This design was run with modified .lib files in place of the original ASAP7 PDK's. Gate delays, capacitances and power were changed (see the excerpt below), so these are not the results of the original ASAP7. The PDK's .lef, .gds and wire RC files are unchanged.

<file path="config.mk">
export PLATFORM = asap7
export DESIGN_NAME = la_ioring_seq
export DESIGN_NICKNAME = d
export VERILOG_FILES = /design/src/rtl/la_ioring_seq.sv
export SDC_FILE = /design/constraint.sdc
export NUM_CORES = 1
export LEC_CHECK = 0
export ABC_AREA = 1
export BC_NLDM_LIB_FILES = /design/modified/asap7sc7p5t_AO_RVT_FF_nldm_211120.lib /design/modified/asap7sc7p5t_INVBUF_RVT_FF_nldm_220122.lib /design/modified/asap7sc7p5t_OA_RVT_FF_nldm_211120.lib /design/modified/asap7sc7p5t_SIMPLE_RVT_FF_nldm_211120.lib /design/modified/asap7sc7p5t_SEQ_RVT_FF_nldm_220123.lib
export BUFFER_PORTS_ARGS = -buffer_cell BUFx2_ASAP7_75t_R
export CAP_MARGIN = 10
export CORE_ASPECT_RATIO = 0.6
export CORE_MARGIN = 2
export CORE_UTILIZATION = 56
export CORNER = BC
export DETAILED_ROUTE_END_ITERATION = 12
export PLACE_DENSITY = 0.76
export REMOVE_ABC_BUFFERS = 1
export SLEW_MARGIN = 5
export SYNTH_ARGS = -nofsm -noshare
export SYNTH_HDL_FRONTEND = slang
export SYNTH_SLANG_ARGS = --single-unit
</file>
<file path="constraint.sdc">
# times in ps, capacitances in fF
create_clock -name clk -period 350 [get_ports clk]
set_clock_uncertainty 20 [all_clocks]
set_input_delay 35 -clock clk [delete_from_list [all_inputs] [get_ports clk]]
set_output_delay 35 -clock clk [all_outputs]
set_load 5 [all_outputs]
</file>
<file path="src/rtl/la_ioring_seq.sv">
// IO ring supply-control sequencer: walks the ioring control bus toward a programmed
// target one bit per step, with a programmable settle delay between bit changes.
module la_ioring_seq #(
    parameter int                RINGW = 8,
    parameter int                CNTW  = 8,
    parameter logic [RINGW-1:0]  INIT  = '1,
    parameter logic [CNTW-1:0]   DELAY = CNTW'(3)
) (
    input  logic             clk,
    input  logic             rst,
    input  logic             cfg_valid,
    output logic             cfg_ready,
    input  logic [RINGW-1:0] cfg_target,
    input  logic [CNTW-1:0]  cfg_delay,
    output logic [RINGW-1:0] ioring,
    output logic             busy,
    output logic             done
);

    typedef enum logic [1:0] {
        IDLE = 2'd0,
        STEP = 2'd1,
        WAIT = 2'd2
    } state_t;

    state_t           state_r;
    logic [RINGW-1:0] target_r;
    logic [CNTW-1:0]  delay_r;
    logic [CNTW-1:0]  cnt_r;

    logic [RINGW-1:0] clr_s;
    logic [RINGW-1:0] set_s;
    logic [RINGW-1:0] step_ring_s;
    logic             mismatch_s;
    logic             step_left_s;

    // One-hot of the highest set bit of v (zero when v is zero).
    function automatic logic [RINGW-1:0] hi_bit(input logic [RINGW-1:0] v);
        logic [RINGW-1:0] r;
        logic             found;
        r     = '0;
        found = 1'b0;
        for (int i = RINGW - 1; i >= 0; i--) begin
            if (v[i] && !found) begin
                r[i]  = 1'b1;
                found = 1'b1;
            end
        end
        return r;
    endfunction

    // One-hot of the lowest set bit of v (zero when v is zero).
    function automatic logic [RINGW-1:0] lo_bit(input logic [RINGW-1:0] v);
        logic [RINGW-1:0] r;
        logic             found;
        r     = '0;
        found = 1'b0;
        for (int i = 0; i < RINGW; i++) begin
            if (v[i] && !found) begin
                r[i]  = 1'b1;
                found = 1'b1;
            end
        end
        return r;
    endfunction

    // Next ring value for a single step: power-down beats power-up, so bits that must
    // clear go first (highest index first), then bits that must set (lowest first).
    always_comb begin
        clr_s      = ioring & ~target_r;
        set_s      = ~ioring & target_r;
        mismatch_s = |(clr_s | set_s);
        if (|clr_s) begin
            step_ring_s = ioring & ~hi_bit(clr_s);
        end else begin
            step_ring_s = ioring | lo_bit(set_s);
        end
        step_left_s = (step_ring_s != target_r);
    end

    // Sequencer FSM with its datapath registers and the done pulse.
    always_ff @(posedge clk) begin
        if (rst) begin
            state_r  <= IDLE;
            target_r <= INIT;
            delay_r  <= DELAY;
            cnt_r    <= '0;
            ioring   <= '0;
            done     <= 1'b0;
        end else begin
            done <= 1'b0;
            case (state_r)
                IDLE: begin
                    if (cfg_valid) begin
                        target_r <= cfg_target;
                        delay_r  <= cfg_delay;
                    end else if (mismatch_s) begin
                        state_r <= STEP;
                    end else begin
                        state_r <= IDLE;
                    end
                end
                STEP: begin
                    ioring <= step_ring_s;
                    cnt_r  <= delay_r;
                    if (delay_r != '0) begin
                        state_r <= WAIT;
                    end else if (step_left_s) begin
                        state_r <= STEP;
                    end else begin
                        state_r <= IDLE;
                        done    <= 1'b1;
                    end
                end
                WAIT: begin
                    // cnt holds at 1 on the exit edge rather than wrapping through 0.
                    if (cnt_r == CNTW'(1)) begin
                        if (mismatch_s) begin
                            state_r <= STEP;
                        end else begin
                            state_r <= IDLE;
                            done    <= 1'b1;
                        end
                    end else begin
                        cnt_r <= cnt_r - CNTW'(1);
                    end
                end
                default: begin
                    state_r <= IDLE;
                end
            endcase
        end
    end

    assign busy      = (state_r != IDLE);
    assign cfg_ready = (state_r == IDLE);

endmodule

</file>
<file path="asap7_excerpts/config.mk">
# Some lines of asap7/config.mk
# The design's config.mk overrides what is set with ?=.
export DONT_USE_CELLS          = *x1p*_ASAP7* *xp*_ASAP7*
export DONT_USE_CELLS          += SDF* ICG*
export IO_PLACER_H             ?= M4
export IO_PLACER_V             ?= M5
export MIN_ROUTING_LAYER       ?= M2
export MIN_CLK_ROUTING_LAYER   ?= M4
export MAX_ROUTING_LAYER       ?= M7
</file>
<file path="asap7_excerpts/tech.lef">
# Some lines of asap7/lef/asap7_tech_1x_201209.lef
LAYER M2
  TYPE ROUTING ;
  DIRECTION HORIZONTAL ;
  WIDTH 0.018 ;
  PITCH 0.045 0.036 ;
END M2
LAYER M3
  TYPE ROUTING ;
  DIRECTION VERTICAL ;
  PITCH 0.036 ;
  WIDTH 0.018 ;
END M3
LAYER M4
  TYPE ROUTING ;
  DIRECTION HORIZONTAL ;
  PITCH 0.048 ;
  WIDTH 0.024 ;
END M4
LAYER M5
  TYPE ROUTING ;
  DIRECTION VERTICAL ;
  PITCH 0.048 ;
  WIDTH 0.024 ;
END M5
LAYER M6
  TYPE ROUTING ;
  DIRECTION HORIZONTAL ;
  PITCH 0.064 ;
  WIDTH 0.032 ;
END M6
LAYER M7
  TYPE ROUTING ;
  DIRECTION VERTICAL ;
  PITCH 0.064 ;
  WIDTH 0.032 ;
  TYPE ROUTING ;
  DIRECTION VERTICAL ;
END M7
# Some lines of asap7/lef/asap7sc7p5t_28_R_1x_220121a.lef
SITE asap7sc7p5t
  CLASS CORE ;
  SIZE 0.054 BY 0.270 ;
END asap7sc7p5t
</file>
<file path="asap7_excerpts/setRC.tcl">
# Some lines of asap7/setRC.tcl
# kohm/um and fF/um, for estimates until the routed wires are extracted.
set_layer_rc -layer M2 -resistance 4.62311E-02 -capacitance 1.84542E-01
set_layer_rc -layer M3 -resistance 3.63251E-02 -capacitance 1.53955E-01
set_layer_rc -layer M4 -resistance 2.03083E-02 -capacitance 1.89434E-01
set_layer_rc -layer M5 -resistance 1.93005E-02 -capacitance 1.71593E-01
set_layer_rc -layer M6 -resistance 1.18619E-02 -capacitance 1.76146E-01
set_layer_rc -layer M7 -resistance 1.25311E-02 -capacitance 1.47030E-01
set_wire_rc -signal -resistance 3.23151E-02 -capacitance 1.73323E-01
set_wire_rc -clock -resistance 5.13971E-02 -capacitance 1.44549E-01
</file>
<file path="asap7_excerpts/modified/cells.lib">
/* Modified .lib (not the original ASAP7 values) */
/* An excerpt, not the whole library; the values are the modified ones that the flow read. It holds,
   for a selection of cell families, the type with the most instances after synthesis of the first
   run. Some cells of the worst setup path after synthesis of the first run are included. Some of
   that path's arcs have their delay table, with only the index points near the path's slews and
   loads. Of an arc's conditions, only those that set its delay on the path are kept. Further tables
   are examples, with their first few index points only. Units and nominal conditions, the same in
   each file, are given once. Other cells, attributes and tables are omitted. */
/* /design/modified/asap7sc7p5t_AO_RVT_FF_nldm_211120.lib (modified) */
library (asap7sc7p5t_AO_RVT_FF_nldm_211120) {
  delay_model : table_lookup;
  capacitive_load_unit (1,ff);
  leakage_power_unit : "1pW";
  time_unit : "1ps";
  voltage_unit : "1V";
  input_threshold_pct_fall : 50;
  input_threshold_pct_rise : 50;
  nom_voltage : 0.77;
  output_threshold_pct_fall : 50;
  output_threshold_pct_rise : 50;
  slew_lower_threshold_pct_fall : 10;
  slew_lower_threshold_pct_rise : 10;
  slew_upper_threshold_pct_fall : 90;
  slew_upper_threshold_pct_rise : 90;
  lu_table_template (delay_template_7x7_x1) {
    variable_1 : input_net_transition;
    variable_2 : total_output_net_capacitance;
  }
  power_lut_template (power_template_7x7_x1) {
    variable_1 : input_transition_time;
    variable_2 : total_output_net_capacitance;
  }
  cell (AO21x1_ASAP7_75t_R) {
    area : 0.08748;
    leakage_power () {
      value : 98.4181;
    }
    pin (Y) {
      direction : output;
      function : "(A1 * A2) + (B)";
      timing () {
        related_pin : "A1";
        timing_sense : positive_unate;
        timing_type : combinational;
        cell_rise (delay_template_7x7_x1) {
          index_1 ("5, 10, 20");
          index_2 ("0.72, 1.44");
          values ( \
            "10.7058, 12.6808", \
            "11.4681, 13.4463", \
            "12.7302, 14.7446" \
          );
        }
      }
      internal_power () {
        related_pin : "B";
        when : "(!A1 * !A2)";
        rise_power (power_template_7x7_x1) {
          index_1 ("5, 10, 20");
          index_2 ("0.72, 1.44, 2.88");
          values ( \
            "0.154458, 0.161725, 0.168026", \
            "0.147042, 0.153021, 0.159543", \
            "0.142699, 0.148119, 0.155007" \
          );
        }
      }
    }
    pin (A1) {
      direction : input;
      capacitance : 0.657208;
    }
    pin (A2) {
      direction : input;
      capacitance : 0.672223;
    }
    pin (B) {
      direction : input;
      capacitance : 0.672531;
    }
  }
}
/* /design/modified/asap7sc7p5t_INVBUF_RVT_FF_nldm_220122.lib (modified) */
library (asap7sc7p5t_INVBUF_RVT_FF_nldm_211120) {
  lu_table_template (delay_template_7x7_x1) {
    variable_1 : input_net_transition;
    variable_2 : total_output_net_capacitance;
  }
  cell (BUFx2_ASAP7_75t_R) {
    area : 0.0729;
    leakage_power () {
      value : 125.249;
    }
    pin (Y) {
      direction : output;
      function : "A";
    }
    pin (A) {
      direction : input;
      capacitance : 0.461634;
    }
  }
  cell (BUFx3_ASAP7_75t_R) {
    area : 0.08748;
    pin (Y) {
      direction : output;
      function : "A";
      timing () {
        related_pin : "A";
        timing_sense : positive_unate;
        timing_type : combinational;
        cell_rise (delay_template_7x7_x1) {
          index_1 ("10, 20");
          index_2 ("1.44, 2.88, 5.76");
          values ( \
            "14.8344, 16.6987, 19.9608", \
            "17.8828, 19.7693, 23.0457" \
          );
        }
      }
    }
    pin (A) {
      direction : input;
      capacitance : 0.55481;
    }
  }
  cell (INVx1_ASAP7_75t_R) {
    area : 0.04374;
    leakage_power () {
      value : 34.247;
    }
    pin (Y) {
      direction : output;
      function : "!A";
      timing () {
        related_pin : "A";
        timing_sense : negative_unate;
        timing_type : combinational;
        cell_fall (delay_template_7x7_x1) {
          index_1 ("10, 20");
          index_2 ("1.44, 2.88, 5.76, 11.52");
          values ( \
            "5.7938, 8.29988, 13.1215, 22.8167", \
            "7.41695, 10.482, 15.5119, 25.1378" \
          );
        }
      }
    }
    pin (A) {
      direction : input;
      capacitance : 0.594833;
    }
  }
}
/* /design/modified/asap7sc7p5t_OA_RVT_FF_nldm_211120.lib (modified) */
library (asap7sc7p5t_OA_RVT_FF_nldm_211120) {
  lu_table_template (delay_template_7x7_x1) {
    variable_1 : input_net_transition;
    variable_2 : total_output_net_capacitance;
  }
  power_lut_template (power_template_7x7_x1) {
    variable_1 : input_transition_time;
    variable_2 : total_output_net_capacitance;
  }
  cell (OAI21x1_ASAP7_75t_R) {
    area : 0.11664;
    leakage_power () {
      value : 97.9848;
    }
    pin (Y) {
      direction : output;
      function : "(!A1 * !A2) + (!B)";
      internal_power () {
        related_pin : "B";
        when : "(!A1 * A2)";
        rise_power (power_template_7x7_x1) {
          index_1 ("5, 10, 20");
          index_2 ("0.72, 1.44");
          values ( \
            "0.542481, 0.55297", \
            "0.529913, 0.536243", \
            "0.530063, 0.534867" \
          );
        }
      }
    }
    pin (A1) {
      direction : input;
      capacitance : 0.954192;
    }
    pin (A2) {
      direction : input;
      capacitance : 0.830768;
    }
    pin (B) {
      direction : input;
      capacitance : 1.06175;
    }
  }
  cell (OAI22x1_ASAP7_75t_R) {
    area : 0.1458;
    pin (Y) {
      direction : output;
      function : "(!A1 * !A2) + (!B1 * !B2)";
      timing () {
        related_pin : "B1";
        timing_sense : negative_unate;
        timing_type : combinational;
        when : "(A1 * !A2 * !B2)";
        cell_fall (delay_template_7x7_x1) {
          index_1 ("5, 10, 20");
          index_2 ("0.72, 1.44");
          values ( \
            "5.37965, 6.44129", \
            "6.10628, 7.17978", \
            "7.20893, 8.42299" \
          );
        }
      }
    }
    pin (A1) {
      direction : input;
      capacitance : 0.922183;
    }
    pin (A2) {
      direction : input;
      capacitance : 1.0281;
    }
    pin (B1) {
      direction : input;
      capacitance : 0.85038;
    }
    pin (B2) {
      direction : input;
      capacitance : 0.96193;
    }
  }
}
/* /design/modified/asap7sc7p5t_SIMPLE_RVT_FF_nldm_211120.lib (modified) */
library (asap7sc7p5t_SIMPLE_RVT_FF_nldm_250407) {
  lu_table_template (delay_template_7x7) {
    variable_1 : input_net_transition;
    variable_2 : total_output_net_capacitance;
  }
  cell (AND3x1_ASAP7_75t_R) {
    area : 0.08748;
    cell_leakage_power : 96.0786;
    leakage_power () {
      value : 96.0786;
    }
    pin (Y) {
      direction : output;
      function : "(A * B * C)";
      timing () {
        related_pin : "A";
        timing_sense : positive_unate;
        timing_type : combinational;
        cell_rise (delay_template_7x7) {
          index_1 ("5, 10, 20");
          index_2 ("0.72, 1.44");
          values ( \
            "18.1189, 21.0637", \
            "19.5634, 22.4917", \
            "22.4267, 25.3704" \
          );
        }
      }
    }
    pin (A) {
      direction : input;
      capacitance : 0.653322;
    }
    pin (B) {
      direction : input;
      capacitance : 0.612447;
    }
    pin (C) {
      direction : input;
      capacitance : 0.645417;
    }
  }
  cell (NAND2x1_ASAP7_75t_R) {
    area : 0.08748;
    cell_leakage_power : 95.6599;
    leakage_power () {
      value : 95.6599;
    }
    pin (Y) {
      direction : output;
      function : "(!A) + (!B)";
      timing () {
        related_pin : "A";
        timing_sense : negative_unate;
        timing_type : combinational;
        cell_rise (delay_template_7x7) {
          index_1 ("5, 10, 20");
          index_2 ("0.72, 1.44");
          values ( \
            "9.15083, 11.5135", \
            "11.0849, 13.4617", \
            "14.5073, 17.3353" \
          );
        }
      }
    }
    pin (A) {
      direction : input;
      capacitance : 0.820025;
    }
    pin (B) {
      direction : input;
      capacitance : 0.821218;
    }
  }
  cell (NOR2x1_ASAP7_75t_R) {
    area : 0.08748;
    cell_leakage_power : 33.4872;
    leakage_power () {
      value : 33.4872;
    }
    pin (Y) {
      direction : output;
      function : "(!A * !B)";
      timing () {
        related_pin : "B";
        timing_sense : negative_unate;
        timing_type : combinational;
        cell_rise (delay_template_7x7) {
          index_1 ("5, 10");
          index_2 ("0.72, 1.44");
          values ( \
            "5.73412, 7.61796", \
            "7.05672, 9.0529" \
          );
        }
      }
    }
    pin (A) {
      direction : input;
      capacitance : 1.00228;
    }
    pin (B) {
      direction : input;
      capacitance : 1.01585;
    }
  }
  cell (OR2x2_ASAP7_75t_R) {
    area : 0.08748;
    pin (Y) {
      direction : output;
      function : "(A) + (B)";
      timing () {
        related_pin : "B";
        timing_sense : positive_unate;
        timing_type : combinational;
        cell_rise (delay_template_7x7) {
          index_1 ("10, 20");
          index_2 ("1.44, 2.88");
          values ( \
            "10.2292, 11.8242", \
            "12.1171, 13.7103" \
          );
        }
      }
    }
    pin (A) {
      direction : input;
      capacitance : 0.533931;
    }
    pin (B) {
      direction : input;
      capacitance : 0.531999;
    }
  }
  cell (OR4x1_ASAP7_75t_R) {
    area : 0.10206;
    cell_leakage_power : 81.2652;
    leakage_power () {
      value : 81.2652;
    }
    pin (Y) {
      direction : output;
      function : "(A) + (B) + (C) + (D)";
    }
    pin (A) {
      direction : input;
      capacitance : 0.610945;
    }
    pin (B) {
      direction : input;
      capacitance : 0.57069;
    }
    pin (C) {
      direction : input;
      capacitance : 0.569471;
    }
    pin (D) {
      direction : input;
      capacitance : 0.586312;
    }
  }
  cell (XNOR2x2_ASAP7_75t_R) {
    area : 0.16038;
    cell_leakage_power : 168.258;
    leakage_power () {
      value : 168.258;
    }
    pin (Y) {
      direction : output;
      function : "(A * B) + (!A * !B)";
      timing () {
        related_pin : "A";
        timing_sense : non_unate;
        timing_type : combinational;
        cell_rise (delay_template_7x7) {
          index_1 ("5, 10");
          index_2 ("1.44, 2.88");
          values ( \
            "25.9191, 28.7534", \
            "27.3634, 30.2044" \
          );
        }
      }
    }
    pin (A) {
      direction : input;
      capacitance : 0.930726;
    }
    pin (B) {
      direction : input;
      capacitance : 0.872332;
    }
  }
}
/* /design/modified/asap7sc7p5t_SEQ_RVT_FF_nldm_220123.lib (modified) */
library (asap7sc7p5t_SEQ_RVT_FF_nldm_220123) {
  lu_table_template (delay_template_7x7) {
    variable_1 : input_net_transition;
    variable_2 : total_output_net_capacitance;
  }
  power_lut_template (passive_power_template_7x1) {
    variable_1 : input_transition_time;
  }
  cell (DFFHQNx1_ASAP7_75t_R) {
    area : 0.2916;
    leakage_power () {
      value : 119.051;
    }
    pin (QN) {
      direction : output;
      function : "IQN";
      timing () {
        related_pin : "CLK";
        timing_sense : non_unate;
        timing_type : rising_edge;
        cell_rise (delay_template_7x7) {
          index_1 ("5, 10");
          index_2 ("0.72, 1.44, 2.88");
          values ( \
            "29.3668, 32.265, 37.0036", \
            "30.7352, 33.5988, 38.3428" \
          );
        }
      }
    }
    pin (CLK) {
      direction : input;
      capacitance : 0.438488;
      internal_power () {
        when : "(!D * !QN)";
        fall_power (passive_power_template_7x1) {
          index_1 ("5, 10");
          values ( \
            "0.744537, 0.738527" \
          );
        }
      }
    }
    pin (D) {
      direction : input;
      capacitance : 0.521934;
    }
    ff (IQN,IQNN) {
      clocked_on : "CLK";
      next_state : "!D";
    }
  }
}
</file>
Results with the modified .lib:
* Use of the excerpt's cells after synthesis of the first run
** Instances and area
- AO21x1 :: count 61, area 5.336 µm²
- INVx1 :: count 50, area 2.187 µm²
- DFFHQNx1 :: count 35, area 10.206 µm²
- NOR2x1 :: count 27, area 2.362 µm²
- OAI21x1 :: count 24, area 2.799 µm²
- BUFx2 :: count 15, area 1.094 µm²
- OAI22x1 :: count 7, area 1.021 µm²
- OR4x1 :: count 6, area 0.612 µm²
- NAND2x1 :: count 6, area 0.525 µm²
- OR2x2 :: count 6, area 0.525 µm²
- BUFx3 :: count 4, area 0.350 µm²
- AND3x1 :: count 3, area 0.262 µm²
- XNOR2x2 :: count 1, area 0.160 µm²
- types not in the excerpt (18) :: count 61, area 6.882 µm²
- all cells :: count 306, area 34.321 µm²

* Worst setup path after synthesis of the first run, arc by arc
OpenSTA, ideal clock, no wires.
** Launch
- Path type :: flip-flop to flip-flop
- Launch clock arrival :: 0.0 ps
** Arcs
- DFFHQNx1 :: timing arc CLK->QN, edges rise->rise, input slew 0.0 ps, output load 0.55 fF, cell delay 27.3 ps, output arrival 27.3 ps
- BUFx3 :: timing arc A->Y, edges rise->rise, input slew 10.0 ps, output load 3.65 fF, cell delay 17.6 ps, output arrival 44.9 ps
- INVx1 :: timing arc A->Y, edges rise->fall, input slew 12.0 ps, output load 6.77 fF, cell delay 15.3 ps, output arrival 60.2 ps
- OAI22x1 :: timing arc B1->Y, edges fall->rise, input slew 25.3 ps, output load 2.72 fF, cell delay 13.6 ps, output arrival 73.8 ps
- OR2x2 :: timing arc B->Y, edges rise->rise, input slew 19.6 ps, output load 2.50 fF, cell delay 13.2 ps, output arrival 87.0 ps
- NOR2x1 :: timing arc B->Y, edges rise->fall, input slew 7.5 ps, output load 0.83 fF, cell delay 6.5 ps, output arrival 93.4 ps
- OAI21x1 :: timing arc A2->Y, edges fall->rise, input slew 8.6 ps, output load 1.61 fF, cell delay 7.8 ps, output arrival 101.2 ps
- INVx1 :: timing arc A->Y, edges rise->fall, input slew 14.9 ps, output load 1.49 fF, cell delay 6.7 ps, output arrival 107.9 ps
- NOR2x1 :: timing arc B->Y, edges fall->rise, input slew 8.1 ps, output load 0.85 fF, cell delay 6.9 ps, output arrival 114.8 ps
- OAI22x1 :: timing arc B1->Y, edges rise->fall, input slew 9.4 ps, output load 0.53 fF, cell delay 5.7 ps, output arrival 120.5 ps
- OR2x2 :: timing arc A->Y, edges fall->fall, input slew 7.3 ps, output load 3.49 fF, cell delay 13.9 ps, output arrival 134.5 ps
- NOR3x2 :: timing arc A->Y, edges fall->rise, input slew 8.9 ps, output load 0.83 fF, cell delay 6.7 ps, output arrival 141.1 ps
- OAI21x1 :: timing arc A2->Y, edges rise->fall, input slew 9.1 ps, output load 1.15 fF, cell delay 5.6 ps, output arrival 146.7 ps
- INVx2 :: timing arc A->Y, edges fall->rise, input slew 7.3 ps, output load 0.52 fF, cell delay 3.1 ps, output arrival 149.8 ps
** At the end point
- Data arrival time :: 149.8 ps
- Required time :: 317.3 ps
- Setup slack :: 167.4 ps

Results with the modified .lib:
==> results.txt, run 1 <==
----------------------------------------------------
[Global route]
  Number of global-route vias before repair ... between 2000 and 2500
  Remaining Overflow, GRT ... 0
  First-pass GRT wire length ... 1.16 mm
  Pin count of the biggest net entering global routing ... 24
  Total Routing Usage GR ... 6.26%

[Route]
  Detailed-route via count ... between 2000 and 3000
  Via/cell ratio ... 7.13
  Detailed-router iteration count before antenna repair ... 4
  Total wire length ... ~720 µm
  Wire length on M4 ... 102 µm
  Per-cell routed wire length ... 1.88 µm
  M3 Routed Length ... 272 µm
  M2 routed wirelength after detailed routing ... 325 µm
  Residual DRC count ... 0
  Initial DRC Count ... 48
  Number of nets still failing antenna checks after routing ... 0

[Synthesis]
  Most frequently used cell type in the post-synthesis netlist ... AO21x1_ASAP7_75t_R
  Syn Inst Count ... 306
  Area share of the leading cell type in the synthesized netlist ... 29.7%
  Share of the yosys chip area belonging to registers ... 29.7%
  Most frequent cells after synthesis ... AO21x1_ASAP7_75t_R, INVx1_ASAP7_75t_R, DFFHQNx1_ASAP7_75t_R
  Main synth FF type ... DFFHQNx1_ASAP7_75t_R
  Area contributors post-synth ... DFFHQNx1_ASAP7_75t_R, AO21x1_ASAP7_75t_R, OAI21x1_ASAP7_75t_R
  Warnings, synthesis ... 1
  Flop and latch count out of synthesis ... 35
  Avg Inst Size Synth ... around 0.11 µm²
  Post-synthesis cell type with the largest combined area ... DFFHQNx1_ASAP7_75t_R
  Fraction of registers with async set or reset after synthesis ... 0%
  Post-Syn Area ... about 34 µm²
  Unique cell type count in the Yosys netlist ... 31

[STA]
  Unrepaired setup endpoints after global routing ... no
  Total count of hold-check failures in the final report ... 0
  Headroom to the max-slew limit ... 75.2%
  Max Transition Viols Final ... 0
  Upper clock frequency limit ... 4680 MHz
  Measured slew at the worst slew-check pin ... 79.4 ps
  Setup violators final ... 0
  Final critical path time including I/O delays and setup ... 214 ps
  Tcrit/Tclk final ... 61.1%
  Aggregate negative setup slack ... 0 ps
  Post-route worst hold slack ... 2.16 ps

[Pwr]
  Power per unit of standard cell area ... 15500 nW/µm²
  Worst IR drop on VDD ... 6.18 mV
  Leakage power of the design ... 0.0238 µW

[Layout]
  Diodes inserted ... 0
  Area overhead of the layout relative to synthesis ... 9.94%
  Post-route core utilization ... 66.3%
  Design area ... around 38 µm²
  Layout cell share with drive strength beyond 1 ... 29.7%
  Final nets ... 359

[Place]
  Placed inst area ... 35.8 µm²
  Final RePlAce weighted congestion ... 0.589
  Detailed placement HPWL ... 555 µm
  Port Buf Inserts ... 29

[Hold path]
  Hold-critical path endpoint ... delay_r[5]
  Min-Delay Startpoint ... cfg_delay[5]
  Hold depth ... 3
  Path type of the worst min-delay path ... in2reg

[Clocking]
  TritonCTS clock tree ... done
  Buffer levels on the longest clock path ... 2
  Sinks on Clock Net ... 35
  H-tree levels ... 2
  Num CTS Buffers ... 5
  Clock-pin slew on the worst setup and hold paths ... 25 ps
  Clock network latency to the later pin of the worst-skew pair ... approximately 41 ps
  Cell at the root of the clock tree ... BUFx2_ASAP7_75t_R
  Number of gates resized after CTS ... 0

[Worst setup path]
  Required time at the endpoint of the critical path ... 295 ps
  Highest fanout seen on the critical path ... 8
  Slack of the worst reg-to-reg path ... about 150 ps
  Path depth of the worst reg2reg path ... 11
  Source of the worst register-to-register timing path ... target_r[5]
  Kind of start point of the critical path ... flip-flop
  Data arrival at the endpoint of the critical path ... 159 ps
  Class of the most critical setup path ... reg2out
  Reg2Reg Capture Point ... state_r[0]
  Critical Path End Type ... output port

[Floorplanning]
  Core area ... 56.9 µm²
  Chip height ... 10.1 µm
  Top-level port count ... 30
  Die W ... ~14 µm
  Initial core utilization ... 60.3%
  Cell row count ... 21
  Die footprint ... 142 µm²

[Run status]
  Result of the run ... completed

[Flow run]
  Max capacitance violation total ... 0

----------------------------------------------------
metal layers:
metal,GRT usage (%),up-vias,share of wire (%)
M7,0,-,0
M6,0,0,0
M5,1.61,0,2.6
M4,2.40,24,14
M3,10.1,220,38
M2,16.6,1404,45
M1,-,1077,-
cell families after synthesis:
family	Yosys count	share of synthesized area (%)
and+or+nand+nor	65	18.7
AOI/OAI and AO/OA	122	36.8
DFF	35	29.7
buffers and inverters	82	13.8
xor gates and xnor gates	2	0.935
area by class of cell:
type | count | area, µm²
fillers | 323 | 19.2
flip-flops and latches | 35 | 10.2
inverters | 61 | 2.87
well taps | 42 | 1.22
multi-input cells | 189 | 19.4
repair buffers | 48 | 3.50
clock inverters | 1 | 0.0583
clock buffers | 6 | 0.481
stage by stage:
stage               worst slack, ps  std cells  total power [µW]
global route                    130        382               604
detailed placement              149        356               512
CTS                             136        379               585
global placement                149        356               511
floorplan                       166        285               470
finish                          136        382               586
worst max-delay path, cell delays in order, from the launching register on:
cell                  delay (ps)
DFFHQNx1_ASAP7_75t_R          44
INVx1_ASAP7_75t_R             17
NOR2x1_ASAP7_75t_R            25
BUFx2_ASAP7_75t_R             31
layout by cell type (no fill, tap or decap), types with 7 or more instances in the layout:
cell | netlist | routed
BUFx2_ASAP7_75t_R | 15 | 53
AOI21x1_ASAP7_75t_R | 10 | 10
INVx1_ASAP7_75t_R | 50 | 50
OAI22x1_ASAP7_75t_R | 7 | 7
OAI21x1_ASAP7_75t_R | 24 | 24
OA21x2_ASAP7_75t_R | 8 | 8
DFFHQNx1_ASAP7_75t_R | 35 | 35
NOR2x1_ASAP7_75t_R | 27 | 27
AO21x1_ASAP7_75t_R | 61 | 61
OA211x2_ASAP7_75t_R | 10 | 10
INVx2_ASAP7_75t_R | 10 | 11
state kept, by name (all words and copies together), names as in the netlist:
register  flops
delay_r       8
state_r       2
target_r      8
cnt_r         8
ioring        8
done          1
power breakdown:
part | internal [µW] | switching (µW) | leakage, µW
Combinational | 134 | 155 | 0.0190
Sequential | 196 | 26.9 | 0.00427
Clock | 28.2 | 45.6 | 0.000473
Total | 358 | 228 | 0.0238
how the worst max path moves through the flow:
stage,start,to,cells after the start
4_1_cts,state_r[0],cfg_ready,3
5_1_grt,state_r[0],cfg_ready,3
6_report,state_r[0],cfg_ready,3
2_1_floorplan,target_r[3],state_r[0],11
3_5_place_dp,cfg_valid,delay_r[6],4
3_3_place_gp,cfg_valid,delay_r[6],4
repair_timing:
item,in CTS,in global routing
hold endpoints to repair,16,3
setup buffers,0,0
hold buffers,16,3
Note: power is estimated with default switching activity, not from simulation.
==> run 2, diff against run 1 <==
==> constraint.sdc (replaced) <==
# times in ps, capacitances in fF
create_clock -name clk -period 207 [get_ports clk]
set_clock_uncertainty 20 [all_clocks]
set_input_delay 20.7 -clock clk [delete_from_list [all_inputs] [get_ports clk]]
set_output_delay 20.7 -clock clk [all_outputs]
set_load 5 [all_outputs]
Results with the modified .lib:
==> run 2 against run 1 <==
Via count up 5.3%. Global-route usage up 0.45 points. Clock-buffer cell count up 1. Largest cell class unchanged. Critical path type unchanged. Sequential power up 67%. Non-clock buffer count up 30. Final cell count up 8.1%. Setup slack worse by 130 ps.
==> results.txt, run 2 (synthesized netlist as in run 1, its figures left out) <==
----------------------------------------------------
[Run status]
  Result of the run ... completed

[Clocking]
  # hold bufs at CTS ... 40 (+24)
  Clock-pin slew on the worst setup and hold paths ... 24 ps (about the same)
  Clock network latency to the later pin of the worst-skew pair ... 42 ps (about the same)
  Buffers inserted during post-CTS setup optimization ... 0 (unchanged)
  TritonCTS clock tree ... done
  Buffer levels on the longest clock path ... 2 (unchanged)
  Cell at the root of the clock tree ... BUFx2_ASAP7_75t_R
  Number of gates resized after CTS ... 0 (unchanged)
  H-tree levels ... 2 (unchanged)
  Sinks on Clock Net ... 35 (unchanged)
  Num CTS Buffers ... 5 (unchanged)

[Global route]
  Number of global-route vias before repair ... 2488 (+5.9%)
  Pin count of the biggest net entering global routing ... 17 (-29%)
  Total Routing Usage GR ... 6.71% (+0.45 points)
  First-pass GRT wire length ... 1.25 mm (+7.4%)
  Remaining Overflow, GRT ... 0 (unchanged)

[Place]
  Detailed placement HPWL ... 577 µm (+4.0%)
  Port Buf Inserts ... 29 (unchanged)
  Placed inst area ... 36.6 µm² (+2.2%)
  Final RePlAce weighted congestion ... 0.602 (+2.1%)

[Worst setup path]
  Kind of start point of the critical path ... flip-flop
  Kind of cell adding the most delay to the critical path ... buffers and inverters
  Slowest cell on the critical path ... DFFHQNx1_ASAP7_75t_R
  Crit path cell chain ... INVx1 > NOR2x1 > BUFx2
  Data arrival at the endpoint of the critical path ... 161 ps (+2 ps)
  Class of the most critical setup path ... reg2out
  Number of buffers and inverters on the critical path ... 2 (unchanged)
  Highest fanout seen on the critical path ... 8 (unchanged)
  Maximum cell stage delay along the critical path ... 44 ps (about the same)
  Critical Path End Type ... output port
  Required time at the endpoint of the critical path ... 166 ps (-129 ps)

[Floorplanning]
  Chip height ... 10.1 µm (unchanged)
  Initial core utilization ... 60.3% (unchanged)
  Die W ... 14.1 µm (unchanged)
  Die footprint ... 142 µm² (unchanged)
  Top-level port count ... 30 (unchanged)
  Core area ... 56.9 µm² (unchanged)
  Cell row count ... 21 (unchanged)

[Pwr]
  Worst IR drop on VDD ... 11.1 mV (+80%)
  Leakage power of the design ... 0.0262 µW (+10%)
  Power per unit of standard cell area ... 25400 nW/µm² (+64%)

[Route]
  Per-cell routed wire length ... 1.86 µm (-1.3%)
  Detailed-router iteration count before antenna repair ... 4 (unchanged)
  Residual DRC count ... 0 (unchanged)
  Via/cell ratio ... 6.95 (-2.6%)
  Initial DRC Count ... 60 (+25%)
  Detailed-route via count ... 2870 (+5.3%)
  Number of nets still failing antenna checks after routing ... 0 (unchanged)
  Total wire length ... 768 µm (+6.7%)

[Flow run]
  Max capacitance violation total ... 0 (unchanged)

[Layout]
  Layout cell share with drive strength beyond 1 ... 35.6% (+5.9 points)
  Final nets ... 389 (+8.4%)
  Diodes inserted ... 0 (unchanged)
  Area overhead of the layout relative to synthesis ... 16.8%
  Commonest cells after routing, fill and taps aside ... BUFx2_ASAP7_75t_R, AO21x1_ASAP7_75t_R, INVx1_ASAP7_75t_R
  Most frequent standard cell in the layout excluding fill and tap cells ... BUFx2_ASAP7_75t_R
  Post-route core utilization ... 70.4% (+4.1 points)
  Design area ... 40.1 µm² (+6.2%)

[STA]
  Measured slew at the worst slew-check pin ... 60.7 ps (-18.8 ps)
  Upper clock frequency limit ... 4960 MHz
  Headroom to the max-slew limit ... 81.0% (+5.9 points)
  Aggregate negative setup slack ... 0 ps (unchanged)
  Unrepaired setup endpoints after global routing ... no
  Final critical path time including I/O delays and setup ... 202 ps
  Tcrit/Tclk final ... 97.4%
  Total count of hold-check failures in the final report ... 0 (unchanged)
  Setup violators final ... 0 (unchanged)
  Max Transition Viols Final ... 0 (unchanged)

[Hold path]
  Path type of the worst min-delay path ... in2reg

----------------------------------------------------
run 2: cell count changes in the layout (fill, tap and decap cells not counted), sizes merged:
cell  before  now
BUF       54   85
run 2: final cells by class:
cell class	instances	area (µm²)
Clock buffer	7	0.510
Multi-Input combinational cell	189	19.4
Clock inverter	1	0.0583
Timing Repair Buffer	78	5.82
Sequential cell	35	10.2
Tap cell	42	1.22
Inverter	61	2.87
Fill cell	317	16.9
run 2: final timing paths:
check | from | to | slack (ps) | cells after the start
worst max-delay path | state_r[0] | cfg_ready | 5 | 3
worst max register to register | target_r[6] | state_r[0] | 14 | 11
worst min-delay path | cfg_target[0] | target_r[0] | 8 | 5
worst min register to register | cnt_r[2] | cnt_r[2] | 14 | 1
run 2: through the flow:
step | cells | setup slack [ps] | hold slack [ps] | total power, µW
3_5_place_dp | 365 | 15.7 | 13.5 | 880
3_3_place_gp | 365 | 19.3 | 13.7 | 880
5_1_grt | 413 | 0.507 | 6.78 | 1050
6_report | 413 | 5.38 | 7.73 | 1020
4_1_cts | 413 | 5.67 | 6.45 | 1020
2_1_floorplan | 285 | 23.4 | -4.03 | 795
run 2: per-layer routing:
metal | vias up | GRT usage, % | wire length (µm)
M6 | 0 | 0 | 0
M7 | - | 0 | 0
M2 | 1472 | 18.7 | 338
M5 | 0 | 1.53 | 18
M1 | 1138 | - | -
M4 | 18 | 2.18 | 118
M3 | 242 | 10.4 | 293
run 2: tightest hold or removal path, stage by stage:
cell and delay, ps:
BUFx2_ASAP7_75t_R 12, BUFx2_ASAP7_75t_R 13, BUFx2_ASAP7_75t_R 13, AO21x1_ASAP7_75t_R 12, AO21x1_ASAP7_75t_R 10
run 2: where the power goes:
group / total, µW / switching [µW] / internal [µW]
clock network: 124 / 75.9 / 48.2
registers: 372 / 40.9 / 331
logic: 522 / 273 / 249
